$ cat src/rtl/mem_arbiter_pkg.sv
// Shared types and constants for the program-memory arbiter.
// Holds the FSM state encoding, the grant-owner codes and the latency-counter width.
package mem_arbiter_pkg;

    typedef enum logic [1:0] {
        S_IDLE  = 2'd0,
        S_GRANT = 2'd1,
        S_WAIT  = 2'd2,
        S_DONE  = 2'd3
    } arb_state_t;

    localparam logic OWN_CPU = 1'b0;
    localparam logic OWN_LDR = 1'b1;

    // Wide enough for MEM_LAT-1 across the legal range of 1..7.
    localparam int CNT_W = 3;

endpackage

$ cat src/rtl/mem_arb_sel.sv
// Combinational winner pick between CPU fetch and loader; zero latency, no backpressure.
// MEM_ARB_RR_EN: ties alternate away from the last owner; otherwise the loader wins ties.
module mem_arb_sel
    import mem_arbiter_pkg::*;
(
    input  logic cpu_req,
    input  logic ldr_req,
    input  logic owner,
    output logic grant
);

    always_comb begin
        grant = owner;
        if (cpu_req && ldr_req) begin
`ifdef MEM_ARB_RR_EN
            grant = ~owner;
`else
            grant = OWN_LDR;
`endif
        end else if (ldr_req) begin
            grant = OWN_LDR;
        end else if (cpu_req) begin
            grant = OWN_CPU;
        end
    end

endmodule

$ cat src/rtl/mem_arbiter.sv
// Single-port program memory arbiter for CPU fetch and loader/debug port (tie policy set by MEM_ARB_RR_EN).
// Latency: request sampled in IDLE -> mem_cs next cycle -> ack MEM_LAT+2 cycles after the sample.
// Backpressure: one transaction in flight; requests are only seen in IDLE and are held until ack.
module mem_arbiter
    import mem_arbiter_pkg::*;
#(
    parameter int MEM_LAT = 2,
    parameter int ADDR_W  = 4,
    parameter int DATA_W  = 16
) (
    input  logic              clk,
    input  logic              rst,
    input  logic              cpu_req,
    input  logic [ADDR_W-1:0] cpu_addr,
    output logic              cpu_ack,
    output logic [DATA_W-1:0] cpu_data,
    input  logic              ldr_req,
    input  logic              ldr_we,
    input  logic [ADDR_W-1:0] ldr_addr,
    input  logic [DATA_W-1:0] ldr_wdata,
    output logic              ldr_ack,
    output logic [DATA_W-1:0] ldr_rdata,
    output logic              mem_cs,
    output logic              mem_we,
    output logic [ADDR_W-1:0] mem_addr,
    output logic [DATA_W-1:0] mem_wdata,
    input  logic [DATA_W-1:0] mem_rdata,
    output logic              busy,
    output logic              owner
);

    if (MEM_LAT < 1 || MEM_LAT > 7) begin : g_lat_check
        $error("mem_arbiter: MEM_LAT must be in 1..7");
    end

    arb_state_t       state, state_nxt;
    logic [CNT_W-1:0] cnt;
    logic             we_q;
    logic             grant;
    logic             any_req;

    assign any_req = cpu_req | ldr_req;

    mem_arb_sel u_sel (
        .cpu_req (cpu_req),
        .ldr_req (ldr_req),
        .owner   (owner),
        .grant   (grant)
    );

    always_comb begin
        state_nxt = state;
        unique case (state)
            S_IDLE:  if (any_req) state_nxt = S_GRANT;
            S_GRANT: state_nxt = S_WAIT;
            S_WAIT:  if (cnt == '0) state_nxt = S_DONE;
            S_DONE:  state_nxt = S_IDLE;
            default: state_nxt = S_IDLE;
        endcase
    end

    // Strobes decode straight from state so a reset drops them on the following cycle.
    assign mem_cs  = (state == S_GRANT);
    assign mem_we  = mem_cs & we_q;
    assign busy    = (state != S_IDLE);
    assign cpu_ack = (state == S_DONE) && (owner == OWN_CPU);
    assign ldr_ack = (state == S_DONE) && (owner == OWN_LDR);

    always_ff @(posedge clk) begin
        if (rst) begin
            state     <= S_IDLE;
            cnt       <= '0;
            we_q      <= 1'b0;
            owner     <= OWN_LDR;
            mem_addr  <= '0;
            mem_wdata <= '0;
            cpu_data  <= '0;
            ldr_rdata <= '0;
        end else begin
            state <= state_nxt;
            unique case (state)
                S_IDLE: begin
                    if (any_req) begin
                        owner <= grant;
                        if (grant == OWN_LDR) begin
                            mem_addr  <= ldr_addr;
                            mem_wdata <= ldr_wdata;
                            we_q      <= ldr_we;
                        end else begin
                            mem_addr  <= cpu_addr;
                            mem_wdata <= '0;
                            we_q      <= 1'b0;
                        end
                    end
                end
                S_GRANT: cnt <= CNT_W'(MEM_LAT - 1);
                S_WAIT: begin
                    if (cnt != '0) begin
                        cnt <= cnt - 1'b1;
                    end else if (!we_q) begin
                        if (owner == OWN_CPU) cpu_data  <= mem_rdata;
                        else                  ldr_rdata <= mem_rdata;
                    end
                end
                default: ;
            endcase
        end
    end

endmodule

$ cat config.mk
export PLATFORM = ihp-sg13g2
export DESIGN_NAME = mem_arbiter
export DESIGN_NICKNAME = d
export VERILOG_FILES = /design/src/rtl/mem_arbiter_pkg.sv /design/src/rtl/mem_arb_sel.sv /design/src/rtl/mem_arbiter.sv
export SDC_FILE = /design/constraint.sdc
export NUM_CORES = 1
export LEC_CHECK = 0
export ABC_AREA = 1
export BUFFER_PORTS_ARGS = -buffer_cell sg13g2_buf_2
export CAP_MARGIN = 20
export CORE_ASPECT_RATIO = 0.5
export CORE_MARGIN = 20
export CORE_UTILIZATION = 35
export DETAILED_ROUTE_END_ITERATION = 8
export GPL_ROUTABILITY_DRIVEN = 0
export GPL_TIMING_DRIVEN = 0
export MAX_ROUTING_LAYER = Metal4
export SYNTH_ARGS = -nofsm -noshare
export SYNTH_HDL_FRONTEND = slang
export SYNTH_SLANG_ARGS = --single-unit
$ cat constraint.sdc
create_clock -name clk -period 1.1 [get_ports clk]
set_input_delay 0.165 -clock clk [delete_from_list [all_inputs] [get_ports clk]]
set_output_delay 0.165 -clock clk [all_outputs]
set_load 0.02 [all_outputs]
==> results.tsv <==
metric	value	unit
status	finished with violations	
failing checks	fanout limit	
Finished Cell Area	7940	sq um
# IOs	103	
final hold slack	0.0469	ns
ys flop type	dfrbpq_1	
CTS tree	done	
number of global-route vias before repair	2868	
htree depth	4	
max-slew violations	0	
DRC Markers	0	
dpl cells	520	
CP Max Fanout	8	
Avg Cell Area, Syn	15.2	sq um
vias per cell	4.68	
area of placed instances	6680	sq um
CP Launch Type	flip-flop	
DRT Pass-1 Iters	4	
LEAKAGE	459	nW
initial antenna violation count	0	
max-fanout violation count	1	
CTS Hold Bufs	0	
synthesized area	5210	sq um
post-synthesis cell count	343	
Clock Skew	0.00721	ns
Critical Path AT	1.25	ns
VDD IR max	21600	uV
CTS Buffer Depth	2	
Max Fclk	0.927	GHz
CP max stage cell	dfrbpq_2	
first-pass GRT wire length	18500	microns
1st-iter DRT viols	63	
Power, Total	6.98	mW
CP required	1.27	ns
Setup-failing EPs final	0	
Final period util	98.1	%
CTS buffer count	17	
Tmin final	1.08	ns
Die Wd	213	microns
die height	126	microns
post-synthesis sequential area ratio	55.5	%
clock slew at reported path FFs	0.03	ns
final worst slack	0.0211	ns
die area	26800	sq um
Tightest Pin Transition	0.199	ns
pwr dens	880	nW/um^2
Largest stage delay, worst path	0.20	ns
CP Capture Type	flip-flop	
Max transition margin	92.1	%
Skew-Pair Late Insertion Delay	0.29	ns
Site Rows	22	
share of layout cells above drive strength 1	28.8	%
final net count	605	
max cap viols	0	
final cell count without fillers	563	
Tot GR Track Use	8.73	%
Initial Util	36.4	%
Area growth syn-to-layout	52.3	%
post-route ant nets	0	
routed vias	2635	
Final Hold Viols	0	
GR Overflow Total	0	
Post-Route WL	12000	microns
Filler Cells Inserted	797	
synthesis warning total	1	
critical path class	reg -> reg	
Core Area	14300	sq um
HPWL Detailed	9380	microns
wire per inst	21.4	microns
Root Driver	buf_8	
clk sinks	59	
Multi-input gate area	2010	sq um
largest net degree at the start of global routing	17	
antenna cell count	0	
Sequential Area	2900	sq um
RSZ-0062 raised after global routing	yes	
Hold Path Class	in -> reg	
post-place setup slack	-0.381	ns
total of flip-flops plus latches after synthesis	59	
Well Taps	0	
Buffers on Ports	101	
synth unique cells	19	
critical-path cell list	nor2_2 -> nand2_2 -> nor2_2 -> buf_2 -> nand2_2 -> buf_8 -> buf_16 -> nand2b_1 -> nor2b_2	
sequential cells by signal, summed over array words and instances (netlist names):
name,count
mem_addr,4
mem_wdata,16
cnt,3
state,2
cpu_data,16
ldr_rdata,16
we_q,1
owner,1
layout make-up:
cell class | count | share of cell area [%]
tie | 59 | 5.39
buffer | 14 | 2.13
sequential | 59 | 36.5
timing repair buffer | 144 | 18.4
clock inverter | 5 | 0.343
clock buffer | 17 | 9.44
multi-input combinational | 233 | 25.3
inverter | 32 | 2.49
cells in the mapped netlist (2+ instances only):
cell type  count  area [sq um]
dfrbpq_1      59          2890
nor2b_1       34           308
nand2_2        2          21.8
nor3_1         2          18.1
nor2_2         3          32.7
nor2_1         9          65.3
buf_4          2          29.0
a21oi_1       25           227
buf_2          2          18.1
buf_1         13          94.3
nand2_1       76           552
inv_1         31           169
nand3_1       44           399
nand2b_1      36           327
report_power, final:
part	total, mW	internal (mW)	switching, mW
Combinational	0.847	0.402	0.444
Sequential	3.15	3.10	0.0511
Clock	2.98	2.18	0.800
metrics by stage:
| stage | setup TNS, ns | util [%] |
|---|---|---|
| after floorplan | 0 | - |
| after global placement | -0.485 | 45.7 |
| after detailed placement | -10.05 | 46.6 |
| after CTS | -0.326 | 54.8 |
| after global routing | -0.888 | 55.4 |
| final | 0 | 55.4 |
critical path, delay by kind of cell, from the launching register on:
family | cells | cell delay (ns)
AND/OR/NAND/NOR | 6 | 0.48
flip-flops | 1 | 0.20
buffers and inverters | 3 | 0.29
kinds of logic after synthesis:
group,after synthesis,synth area share (%)
AND/OR/NAND/NOR,207,33.3
flip-flops,59,55.5
other,1,0.139
AO/OA/AOI/OAI,26,4.53
buffers and inverters,50,6.55
path summary, 6_finish.rpt:
kind                  endpoint          from  cells past startpoint  slack, ns
setup / recovery   cpu_data[2]        cnt[0]                      9       0.02
hold / removal    mem_wdata[6]  ldr_wdata[6]                      3       0.05
setup reg to reg   cpu_data[2]        cnt[0]                      9       0.02
hold reg to reg         cnt[2]        cnt[2]                      2       0.28
metal layers:
layer / wire (microns) / vias up / track usage [%]
Metal1: - / 1496 / -
Metal2: 6860 / 1125 / 15.8
Metal3: 5150 / 14 / 9.96
Metal4: 39 / 0 / 0
Metal5: 0 / - / -
placed cells by master (no fill, tap or decap), types with 2 or more instances in the layout:
master,instances
nor2_2,3
inv_1,32
buf_1,36
buf_16,19
nor2b_1,31
nor2_1,9
buf_8,11
nor2b_2,3
buf_2,108
nand2b_1,36
nand3_1,44
inv_2,3
nor3_2,2
dfrbpq_2,5
dfrbpq_1,54
tiehi,59
nand2_2,5
a21oi_1,25
nand2_1,73
repair_timing:
action | 4_1_cts | 5_1_grt
setup buffers | 15 | 12
cloned | 0 | 0
hold endpoints to repair | 0 | 0
endpoints found under the setup margin | 52 | 42
pin swaps | 6 | 6
gates resized for setup | 45 | 24
(Power assumes the default switching activity.)
